**src/rtl/uex_mem_access_bridge.sv**
```systemverilog
// uex_mem_access_bridge: queues tagged read/write requests in a FIFO, issues them
// one at a time on a single-outstanding memory master port and returns tagged
// completions in request order.
// Optional response timeout: define UEX_MEM_ACCESS_BRIDGE_TIMEOUT_EN.
module uex_mem_access_bridge #(
   parameter int unsigned ADDR_W  = 32,
   parameter int unsigned DATA_W  = 32,
   parameter int unsigned TID_W   = 4,
   parameter int unsigned DEPTH   = 4,
   parameter int unsigned TIMEOUT = 256
) (
   input  logic                      clock,
   input  logic                      reset_n,
   // request channel
   input  logic                      req_valid,
   output logic                      req_ready,
   input  logic                      req_write,
   input  logic [ADDR_W-1:0]         req_addr,
   input  logic [DATA_W-1:0]         req_wdata,
   input  logic [DATA_W/8-1:0]       req_wstrb,
   input  logic [TID_W-1:0]          req_tid,
   // memory master port
   output logic                      m_valid,
   input  logic                      m_ready,
   output logic                      m_write,
   output logic [ADDR_W-1:0]         m_addr,
   output logic [DATA_W-1:0]         m_wdata,
   output logic [DATA_W/8-1:0]       m_wstrb,
   input  logic                      m_rvalid,
   input  logic [DATA_W-1:0]         m_rdata,
   input  logic                      m_rerr,
   // completion channel
   output logic                      rsp_valid,
   input  logic                      rsp_ready,
   output logic [TID_W-1:0]          rsp_tid,
   output logic                      rsp_write,
   output logic [DATA_W-1:0]         rsp_rdata,
   output logic                      rsp_err,
   // status
   output logic [$clog2(DEPTH):0]    level,
   output logic                      proto_err
);

   localparam int unsigned STRB_W = DATA_W / 8;
   localparam int unsigned PTR_W  = $clog2(DEPTH);
   localparam int unsigned LVL_W  = PTR_W + 1;

   typedef struct packed {
      logic              write;
      logic [ADDR_W-1:0] addr;
      logic [DATA_W-1:0] wdata;
      logic [STRB_W-1:0] wstrb;
      logic [TID_W-1:0]  tid;
   } req_t;

   typedef enum logic [1:0] {ST_IDLE, ST_ADDR, ST_WAIT, ST_RSP} state_t;

   state_t            state_q, state_d;
   req_t              fifo_q [DEPTH];
   req_t              cmd_q;
   logic [PTR_W-1:0]  wr_ptr_q, rd_ptr_q;
   logic [LVL_W-1:0]  level_q;
   logic [TID_W-1:0]  rsp_tid_q;
   logic              rsp_write_q, rsp_err_q, proto_err_q;
   logic [DATA_W-1:0] rsp_rdata_q;

   logic push_c, pop_c, cap_c, tmo_c, enter_wait_c, tmo_hit_c;

   assign req_ready = (level_q != LVL_W'(DEPTH));
   assign push_c    = req_valid && req_ready;

   // Optional response-timeout counter; restarts on every entry to WAIT_RSP.
`ifdef UEX_MEM_ACCESS_BRIDGE_TIMEOUT_EN
   localparam int unsigned CNT_W = $clog2(TIMEOUT + 1);
   logic [CNT_W-1:0] tmo_cnt_q;

   assign tmo_hit_c = (tmo_cnt_q == CNT_W'(TIMEOUT - 1));

   always_ff @(posedge clock or negedge reset_n) begin
      if (!reset_n)                tmo_cnt_q <= '0;
      else if (enter_wait_c)       tmo_cnt_q <= '0;
      else if (state_q == ST_WAIT) tmo_cnt_q <= tmo_cnt_q + CNT_W'(1);
   end
`else
   logic unused_timeout;
   assign unused_timeout = (TIMEOUT != 0);
   assign tmo_hit_c      = 1'b0;
`endif

   // Next-state and transaction-step decode.
   always_comb begin
      state_d      = state_q;
      pop_c        = 1'b0;
      cap_c        = 1'b0;
      tmo_c        = 1'b0;
      enter_wait_c = 1'b0;
      unique case (state_q)
         ST_IDLE: if (level_q != '0) begin
            pop_c   = 1'b1;
            state_d = ST_ADDR;
         end
         ST_ADDR: if (m_ready) begin
            enter_wait_c = 1'b1;
            state_d      = ST_WAIT;
         end
         ST_WAIT: begin
            if (m_rvalid) begin
               cap_c   = 1'b1;
               state_d = ST_RSP;
            end else if (tmo_hit_c) begin
               tmo_c   = 1'b1;
               state_d = ST_RSP;
            end
         end
         ST_RSP: if (rsp_ready) state_d = ST_IDLE;
         default: state_d = ST_IDLE;
      endcase
   end

   // FSM state register.
   always_ff @(posedge clock or negedge reset_n) begin
      if (!reset_n) state_q <= ST_IDLE;
      else          state_q <= state_d;
   end

   // FIFO storage; contents need no reset, pointers qualify them.
   always_ff @(posedge clock) begin
      if (push_c) fifo_q[wr_ptr_q] <= '{write: req_write, addr: req_addr, wdata: req_wdata,
                                        wstrb: req_wstrb, tid: req_tid};
   end

   // FIFO pointers and occupancy; pointers wrap naturally at DEPTH.
   always_ff @(posedge clock or negedge reset_n) begin
      if (!reset_n) begin
         wr_ptr_q <= '0;
         rd_ptr_q <= '0;
         level_q  <= '0;
      end else begin
         if (push_c) wr_ptr_q <= wr_ptr_q + PTR_W'(1);
         if (pop_c)  rd_ptr_q <= rd_ptr_q + PTR_W'(1);
         if (push_c && !pop_c)      level_q <= level_q + LVL_W'(1);
         else if (pop_c && !push_c) level_q <= level_q - LVL_W'(1);
      end
   end

   // Command registers drive the bus fields for the whole ADDR phase.
   always_ff @(posedge clock or negedge reset_n) begin
      if (!reset_n)   cmd_q <= '0;
      else if (pop_c) cmd_q <= fifo_q[rd_ptr_q];
   end

   // Completion registers, held through RSP until accepted.
   always_ff @(posedge clock or negedge reset_n) begin
      if (!reset_n) begin
         rsp_tid_q   <= '0;
         rsp_write_q <= 1'b0;
         rsp_rdata_q <= '0;
         rsp_err_q   <= 1'b0;
      end else if (cap_c || tmo_c) begin
         rsp_tid_q   <= cmd_q.tid;
         rsp_write_q <= cmd_q.write;
         rsp_rdata_q <= (cmd_q.write || tmo_c) ? '0 : m_rdata;
         rsp_err_q   <= tmo_c ? 1'b1 : m_rerr;
      end
   end

   // Sticky flag for completions arriving when none is awaited.
   always_ff @(posedge clock or negedge reset_n) begin
      if (!reset_n)                            proto_err_q <= 1'b0;
      else if (m_rvalid && state_q != ST_WAIT) proto_err_q <= 1'b1;
   end

   assign m_valid   = (state_q == ST_ADDR);
   assign m_write   = cmd_q.write;
   assign m_addr    = cmd_q.addr;
   assign m_wdata   = cmd_q.wdata;
   assign m_wstrb   = cmd_q.wstrb;
   assign rsp_valid = (state_q == ST_RSP);
   assign rsp_tid   = rsp_tid_q;
   assign rsp_write = rsp_write_q;
   assign rsp_rdata = rsp_rdata_q;
   assign rsp_err   = rsp_err_q;
   assign level     = level_q;
   assign proto_err = proto_err_q;

endmodule

```
**config.mk**
```make
export PLATFORM = ihp-sg13g2
export DESIGN_NAME = uex_mem_access_bridge
export DESIGN_NICKNAME = d
export VERILOG_FILES = /design/src/rtl/uex_mem_access_bridge.sv
export SDC_FILE = /design/constraint.sdc
export NUM_CORES = 1
export LEC_CHECK = 0
export CAP_MARGIN = 30
export CORE_ASPECT_RATIO = 1.25
export CORE_MARGIN = 25
export CORE_UTILIZATION = 56
export DETAILED_ROUTE_END_ITERATION = 16
export DONT_BUFFER_PORTS = 1
export MAX_ROUTING_LAYER = Metal4
export PLACE_DENSITY = 0.78
export SLEW_MARGIN = 20
export SYNTH_ARGS = -nofsm -noshare
export SYNTH_HDL_FRONTEND = slang
export SYNTH_SLANG_ARGS = --single-unit
```
**constraint.sdc**
```tcl
create_clock -name clock -period 1.11 [get_ports clock]
set_clock_uncertainty 0.05 [all_clocks]
set_input_delay 0.0555 -clock clock [delete_from_list [all_inputs] [get_ports clock]]
set_output_delay 0.0555 -clock clock [all_outputs]
set_load 0.02 [all_outputs]
```
---- After elaboration in Yosys (flattened, before gate mapping) ----
Memories as Yosys holds them, arrays and structs flattened. A register that Yosys moved wholly into a read port is not among the register bits.
Cells that the tools add are included.
W data, S select, Z words.
cells by class
  add/sub/neg operators ................... 4
  equal/unequal tests ..................... 9
  multiplexer cells ....................... 14
  reduce and logical (&&, ||, !) cells .... 11
operator list
  kind                   number
  $mux W32               1
  $mux W2                4
  $pmux W2 S4            1
  $mux W1                6
  $mux W3                2
  $ne A2 B2 Y1 const B   3
  $add A2 B1 Y2 const B  2
  $eq A2 B2 Y1 const B   2
  $logic_and A1 B1 Y1    4
  $ne A2 B1 Y1 const B   2
  $reduce_and A4 Y1      1
  $add A3 B1 Y3 const B  1
  $logic_not A1 Y1       3
  $ne A3 B3 Y1 const B   1
  $reduce_bool A3 Y1     1
  $sub A3 B1 Y3 const B  1
  $eq A2 B1 Y1 const B   1
  $logic_not A2 Y1       1
  $reduce_bool A2 Y1     1
storage, ports and cells
  flip-flop bits (word level) ............. 48
  bits in writable memories ............... 292
  input bits .............................. 112
  output and inout port bits .............. 114
  word-level logic and storage cells ...... 48
  memories ................................ 1
memory list
  name    words  width  rd ports  clocked after memory_dff  wr ports  line  RTL
  fifo_q  4      73     1         1                         1         59    req_t fifo_q [DEPTH];

---- Longest topological paths before layout ----
Gate-level depths: netlist of run 1.
  word-level depth ........................ 6
  mapped depth ............................ 7
  gate-level depth less buffers ........... 4

---- Worst setup path after synthesis of run 1 ----
OpenSTA, ideal clock, no wires.
  path kind ............................... reg-to-reg
  start point ............................. reg level_q[1] (netlist: level[1])
  end point ............................... mem fifo_q[3][10] (netlist name)
  library setup time ...................... 122 ps
  arrival time ............................ 1039 ps
  required time ........................... 938 ps
  setup slack ............................. -100 ps
  cell stages (with the launch flop) ...... 8
  path buffers ............................ 3
  period minus slack after synthesis ...... 1210 ps
  path through ............................ dfrbpq_1 -> buf_16 -> nor2_2 -> a21oi_2 -> and3_1 -> buf_8 -> buf_8 -> mux2_1
between the ends
  cells in the longest elaborated chain, start to end .. 4
RTL lines
  item                           line  RTL
  start, declared                62    logic [LVL_W-1:0] level_q;
  start signal, assigned         141   if (push_c && !pop_c) level_q <= level_q + LVL_W'(1);
  start signal, assigned         142   else if (pop_c && !push_c) level_q <= level_q - LVL_W'(1);
  $ne A3 B3 Y1                   69    assign req_ready = (level_q != LVL_W'(DEPTH));
  $logic_and A1 B1 Y1            70    assign push_c = req_valid && req_ready;
  $mux W1                        128   if (push_c) fifo_q[wr_ptr_q] <= '{write: req_write, addr: req_addr, wdata: req_wdata,
  $mux W1 (not written as such)  128
  end, declared                  59
Every way passes these cells.

---- Worst setup path in the final report of run 1 ----
  start point ............................. reg level_q[0] (netlist: level[0])
  end point ............................... mem fifo_q[2][50] (netlist name)
The elaborated chain is that of the path after synthesis.

==> out/metrics.cfg, run 1 <==
[clock_network]
clk_latency_ns = 0.35
cts_hold_buf = 110
cts_tree = done
cts_sinks = 413
cts_buffers = 61
cts_buffer_depth = 3
clk_pin_slew_ns = 0.03
cts_max_level = 3
cts_root_buffer = buf_8

[place]
place_congestion = 0.752
placement.cell_area_mm2 = 0.0355
hpwl_um = 40700
io_buffers = 0
dp.cells = 1437

[setup_path]
cp-startpoint = level[0]
end_kind = flop
r2r-end = fifo_q[2][50]
rr_startpoint = level[0]
crit_path_max_fanout = 8
crit_path_start_kind = flop
cp.required_ns = 1.27
crit_type = reg2reg
rr_worst_depth = 8
crit_path_end = fifo_q[2][50]
arrival_ns = 1.40
r2r_slack_ns = -0.12

[floorplan]
core_mm2 = 0.0582
die_w_um = 267
start_util_pct = 56.8
tapCellCount = 0
io_pins = 226
core.rowCount = 71
die_area_mm2 = 0.0861
die_h_um = 322

[layout]
multiInputGateArea_mm2 = 0.0108
antennaDiodeCount = 0
final_util_pct = 71.8
regArea_mm2 = 0.0202
layout-drive-gt1-share_pct = 12.7
areaGrowthSynthToFinish_pct = 26.3
stdcell_area_mm2 = 0.0418
fillers = 2088
fin_cells = 1638
nets = 1747

[timing]
hold_viol_final = 125
drv_fanout = 0
fin_crit_ns = 1.23
fin_crit_sh_pct = 111
rsz0062_at_grt = yes
setup_viol = 291
max_slew_margin_pct = 92.9
whs_ns = -0.218
maxSlewViolCount = 0
tightest_slew_ns = 0.178
fmax_mhz = 810
fin_ws_ns = -0.125

[logic_synthesis]
yosys_warnings = 1
yosysUniqueCellTypes = 28
synth_most_common_cell = dfrbpq_1
synthFlopType = dfrbpq_1
synth_top_area_share_pct = 61.1
synth-seq-cells = 413
syn_inst = 1145
synth.cell_area_mm2 = 0.0331
ys_top_cells_by_count = dfrbpq_1 (413), mux2_1 (372), buf_1 (87)
syn_area_per_cell_um2 = 28.9
synth_largest_area_cell = dfrbpq_1
seq_area_frac_synth_pct = 61.1
yosys-top-cells-area = dfrbpq_1 (61%), mux2_1 (20%), mux4_1 (8.4%)

[detailed_routing]
via_count = 10100
firstDrtPassIters = 4
wl_um = 59300
drtIter0Drc = 368
viasPerCell = 6.17
avgRoutedWirePerCell_um = 36.2
drcViolationCount = 0
postRouteAntennaNets = 0

[global_route]
grt_start_max_net_pins = 122
overflow = 0
grt_usage_pct = 12.1
grt_first_pass_wirelength_um = 87600
antenna_found_initial = 0
grt_pass1_vias = 11100

[run_status]
violations = negative hold slack, negative setup slack
status = complete, but fails checks

[power_and_ir_drop]
powerDensity_mw_per_mm2 = 1560
cellLeakagePower_nw = 1480
peakVddDrop_v = 0.0189

[min_path]
hold_path.class = in2async

[job]
max-cap-violations = 0

-- state kept, by name (all words and copies together) (netlist names), 2 cells and up --
name and cells:
fifo_q 292, m_addr 32, m_wdata 32, rsp_rdata 32, cmd_q 4, m_wstrb 4
rsp_tid 4, level 3, rd_ptr_q 2, state_q 2, wr_ptr_q 2
-- power by group --
part | internal, mW | total (mW) | switching, mW
Sequential | 30.6 | 34.7 | 4.10
Clock | 7.93 | 12.2 | 4.25
Combinational | 12.5 | 18.3 | 5.84
Total | 51.0 | 65.2 | 14.2
-- cell type report --
class / count / area share [%]
Clock buffer: 66 / 6.64
Sequential cell: 413 / 48.4
Timing Repair Buffer: 279 / 13.9
Tie cell: 292 / 5.07
Multi-Input combinational cell: 585 / 25.9
Inverter: 3 / 0.0391
-- cells by family after synthesis --
family          share of synthesized area, %
compound gates                          1.20
xor+xnor                               0.219
buf+inv                                 6.24
flops                                   61.1
mux                                     28.8
other cells                           0.0219
simple gates                            2.39
-- layout by cell type (no fill, tap or decap), drive strengths merged, types with 5 or more instances in the layout --
| cell | synthesis | final |
|---|---|---|
| o21ai | 35 | 35 |
| nand2b | 34 | 34 |
| dfrbpq | 413 | 413 |
| buf | 143 | 235 |
| dlygate4sd3 | 0 | 110 |
| nand2 | 39 | 39 |
| mux4 | 73 | 73 |
| a21oi | 5 | 5 |
| mux2 | 372 | 372 |
| tiehi | 1 | 292 |
-- critical path: stages (launching register included) --
cell and delay [ns]:
dfrbpq_2 0.19, nor2_2 0.04, a21oi_2 0.16, nand3b_1 0.15, buf_4 0.12, buf_8 0.09
buf_16 0.09, buf_16 0.08, mux2_1 0.14
-- layer usage --
layer | vias up | track usage, % | wire (µm)
Metal4 | 0 | 0.0150 | 747
Metal3 | 128 | 13.9 | 25800
Metal1 | 5184 | - | -
Metal2 | 4787 | 21.9 | 32700
Metal5 | - | - | 0
-- timing repair --
| item | 4_1_cts | 5_1_grt |
|---|---|---|
| setup buffers | 11 | 14 |
| cloned | 0 | 0 |
| pin swaps | 1 | 8 |
| setup endpoints to repair | 298 | 360 |
| resized for setup | 28 | 100 |
| endpoints found under the hold margin | 454 | 80 |
-- per-stage QoR --
step | setup WS, ns | setup TNS [ns] | power (mW)
after floorplan | -0.0208 | -3.98 | 46.9
after global placement | -0.0788 | -7.56 | 50.4
after CTS | -0.0699 | -10.25 | 63.9
final | -0.125 | -12.93 | 65.2
after global routing | -0.188 | -36.88 | 67.7
after detailed placement | -0.105 | -9.89 | 50.9
-- worst min-delay path by stage --
stage | end | slack (ns)
CTS | rsp_rdata[5] | -0.20
finish | rsp_rdata[5] | -0.22
global placement | rsp_rdata[4] | 0.12
floorplan | cmd_q[0] | 0.10
detailed placement | rsp_rdata[0] | 0.12
global route | rsp_rdata[7] | -0.24
Note: power is estimated with default switching activity, not from simulation.
==> run 2, diff against run 1 <==
--- a/config.mk
+++ b/config.mk
@@ -8,11 +8,12 @@
 export CAP_MARGIN = 30
 export CORE_ASPECT_RATIO = 1.25
 export CORE_MARGIN = 25
-export CORE_UTILIZATION = 56
+export CORE_UTILIZATION = 65
 export DETAILED_ROUTE_END_ITERATION = 16
 export DONT_BUFFER_PORTS = 1
 export MAX_ROUTING_LAYER = Metal4
-export PLACE_DENSITY = 0.78
+export PLACE_DENSITY = 0.86
+export SKIP_CTS_REPAIR_TIMING = 1
 export SLEW_MARGIN = 20
 export SYNTH_ARGS = -nofsm -noshare
 export SYNTH_HDL_FRONTEND = slang
==> constraint.sdc (replaced) <==
create_clock -name clock -period 1.5 [get_ports clock]
set_clock_uncertainty 0.05 [all_clocks]
set_input_delay 0.075 -clock clock [delete_from_list [all_inputs] [get_ports clock]]
set_output_delay 0.075 -clock clock [all_outputs]
set_load 0.02 [all_outputs]
==> out/metrics.cfg, run 2 (same netlist as run 1, synthesis figures left out) <==
[run_status]
status = complete, but fails checks  ; unchanged
violations = negative hold slack, max-fanout violations  ; was negative hold slack, negative setup slack

[floorplan]
die_area_mm2 = 0.0761  ; was 0.0861 mm²
die_h_um = 302  ; was 322 µm
die_w_um = 252  ; was 267 µm
core_mm2 = 0.0502  ; was 0.0582 mm²
tapCellCount = 0  ; unchanged
io_pins = 226  ; unchanged
core.rowCount = 66  ; was 71
start_util_pct = 66.0  ; was 56.8%

[global_route]
antenna_found_initial = 0  ; unchanged
grtUsagemetal4_pct = 0.0912  ; was 0.0150%
grt_first_pass_wirelength_um = 81500  ; was 87600 µm
overflow = 0  ; unchanged
grt-busiest-layer = Metal2  ; unchanged
grt_start_max_net_pins = 122  ; unchanged
grt_pass1_vias = 10300  ; was 11100
grtUsagemetal2_pct = 23.2  ; was 21.9%
metal3_usage_pct = 14.7  ; was 13.9%
grt_usage_pct = 12.9  ; was 12.1%

[timing]
max_slew_margin_pct = 87.5  ; was 92.9%
setup_viol = 0  ; was 291
tightest_slew_ns = 0.314  ; was 0.178 ns
fin_crit_ns = 1.40  ; was 1.23 ns
whs_ns = -0.196  ; was -0.218 ns
fin_ws_ns = 0.0952  ; was -0.125 ns
drv_fanout = 1  ; was 0
hold_viol_final = 70  ; was 125
fmax_mhz = 712  ; was 810 MHz
fin_crit_sh_pct = 93.7  ; was 111%
maxSlewViolCount = 0  ; unchanged

[layout]
final_util_pct = 78.0  ; was 71.8%
areaGrowthSynthToFinish_pct = 18.2  ; was 26.3%
fin_cells = 1599  ; was 1638
fillers = 1536  ; was 2088
largest_reg_flops = 292  ; unchanged
stdcell_area_mm2 = 0.0391  ; was 0.0418 mm²
largest-register = fifo_q  ; unchanged
final_cell_mix = dfrbpq_1 (413), mux2_1 (372), tiehi (292)  ; was dfrbpq_1 (408), mux2_1 (372), tiehi (292)
antennaDiodeCount = 0  ; unchanged
layout-drive-gt1-share_pct = 8.01  ; was 12.7%
nets = 1708  ; was 1747
mostFrequentLayoutCell = dfrbpq_1  ; unchanged

[power_and_ir_drop]
p_int_mw = 35.8  ; was 51.0 mW
powerDensity_mw_per_mm2 = 1180  ; was 1560 mW/mm²
seq_power_share_pct = 56.0  ; was 53.2%
power_frac_comb_pct = 24.5  ; was 28.1%
peakVddDrop_v = 0.0145  ; was 0.0189 V
power_switching_mw = 10.3  ; was 14.2 mW
pwr-share-clk_pct = 19.5  ; was 18.7%
swShare_pct = 22.4  ; was 21.8%
cellLeakagePower_nw = 1080  ; was 1480 nW

[place]
place_congestion = 0.701  ; was 0.752
hpwl_um = 40000  ; was 40700 µm
pre_cts_slack_ns = 0.0921  ; was -0.105 ns
io_buffers = 0  ; unchanged
dp.cells = 1419  ; was 1437
placement.cell_area_mm2 = 0.0344  ; was 0.0355 mm²

[setup_path]
crit_path_start_kind = flop  ; unchanged
r2r-end = m_addr[0]  ; was fifo_q[2][50]
crit_path_max_fanout = 8  ; unchanged
cp.required_ns = 1.67  ; was 1.27 ns
end_kind = flop  ; unchanged
crit_type = reg2reg  ; unchanged
rr_startpoint = level[0]  ; unchanged
rr_worst_depth = 7  ; was 8
arrival_ns = 1.57  ; was 1.40 ns
r2r_slack_ns = 0.1  ; was -0.12 ns

[clock_network]
clk_latency_ns = 0.35  ; about the same
cts_buffer_depth = 3  ; unchanged
cts_buffers = 61  ; unchanged
cts_tree = done  ; unchanged
cts_root_buffer = buf_8  ; unchanged
cts_sinks = 413  ; unchanged
cts_max_level = 3  ; unchanged
clk_pin_slew_ns = 0.03  ; about the same

[detailed_routing]
firstDrtPassIters = 5  ; was 4
postRouteAntennaNets = 0  ; unchanged
via_count = 10000  ; was 10100
wl_um = 60000  ; was 59300 µm
viasPerCell = 6.26  ; was 6.17
drcViolationCount = 0  ; unchanged
drtIter0Drc = 544  ; was 368
avgRoutedWirePerCell_um = 37.6  ; was 36.2 µm

[job]
max-cap-violations = 0  ; unchanged

[min_path]
hold_path.class = in2async  ; unchanged

-- run 2: changes by cell type in the layout (fill, tap and decap cells not counted), moves of 3 or more --
cell,before,now
buf_16,108,57
buf_8,54,24
buf_1,41,68
buf_2,23,32
dfrbpq_1,408,413
dfrbpq_2,5,0
buf_4,9,12
dlygate4sd3_1,110,113
-- run 2: cell type report --
type,count,area (µm²),area share (%)
clock buffers,66,2780,7.10
inverters,3,16.3,0.0417
multi-input cells,585,10800,27.6
flip-flops and latches,413,20200,51.7
tie cells,292,2120,5.42
repair buffers,240,3180,8.13
-- run 2: metal layers --
metal	part of all wire (%)	routed length, µm
Metal5	0	0
Metal2	55	33100
Metal3	43	25600
Metal4	2.3	1380
-- run 2: through the flow --
| stage | setup TNS [ns] | power [mW] |
|---|---|---|
| final | 0 | 46.1 |
| after global routing | -0.00709 | 47.8 |
| after CTS | 0 | 45.7 |
| after detailed placement | 0 | 36.6 |
| after global placement | 0 | 36.1 |
| after floorplan | 0 | 34.7 |
-- run 2: worst max-delay path by stage --
stage	from	cells past startpoint	end
2_1_floorplan	level[1]	7	fifo_q[3][10]
3_3_place_gp	level[1]	7	m_wdata[30]
3_5_place_dp	level[0]	6	fifo_q[2][63]
4_1_cts	level[1]	7	m_addr[0]
5_1_grt	level[0]	6	fifo_q[2][52]
6_report	level[0]	7	m_addr[0]
-- run 2: power groups by stage --
stage          clock network [mW]  registers [mW]  logic (mW)
6_report                     9.00            25.8        11.3
5_1_grt                      9.45            26.3        12.1
4_1_cts                      9.01            25.8        10.8
3_5_place_dp                    0            25.9        10.7
3_3_place_gp                    0            25.7        10.4
2_1_floorplan                   0            24.2        10.5
-- run 2: critical path, cell delays in order, from the launching register on --
cell and delay [ns]:
dfrbpq_1 0.19, buf_1 0.20, nor3_1 0.11, nor2b_1 0.13
buf_1 0.13, buf_2 0.16, buf_8 0.12, mux2_1 0.17
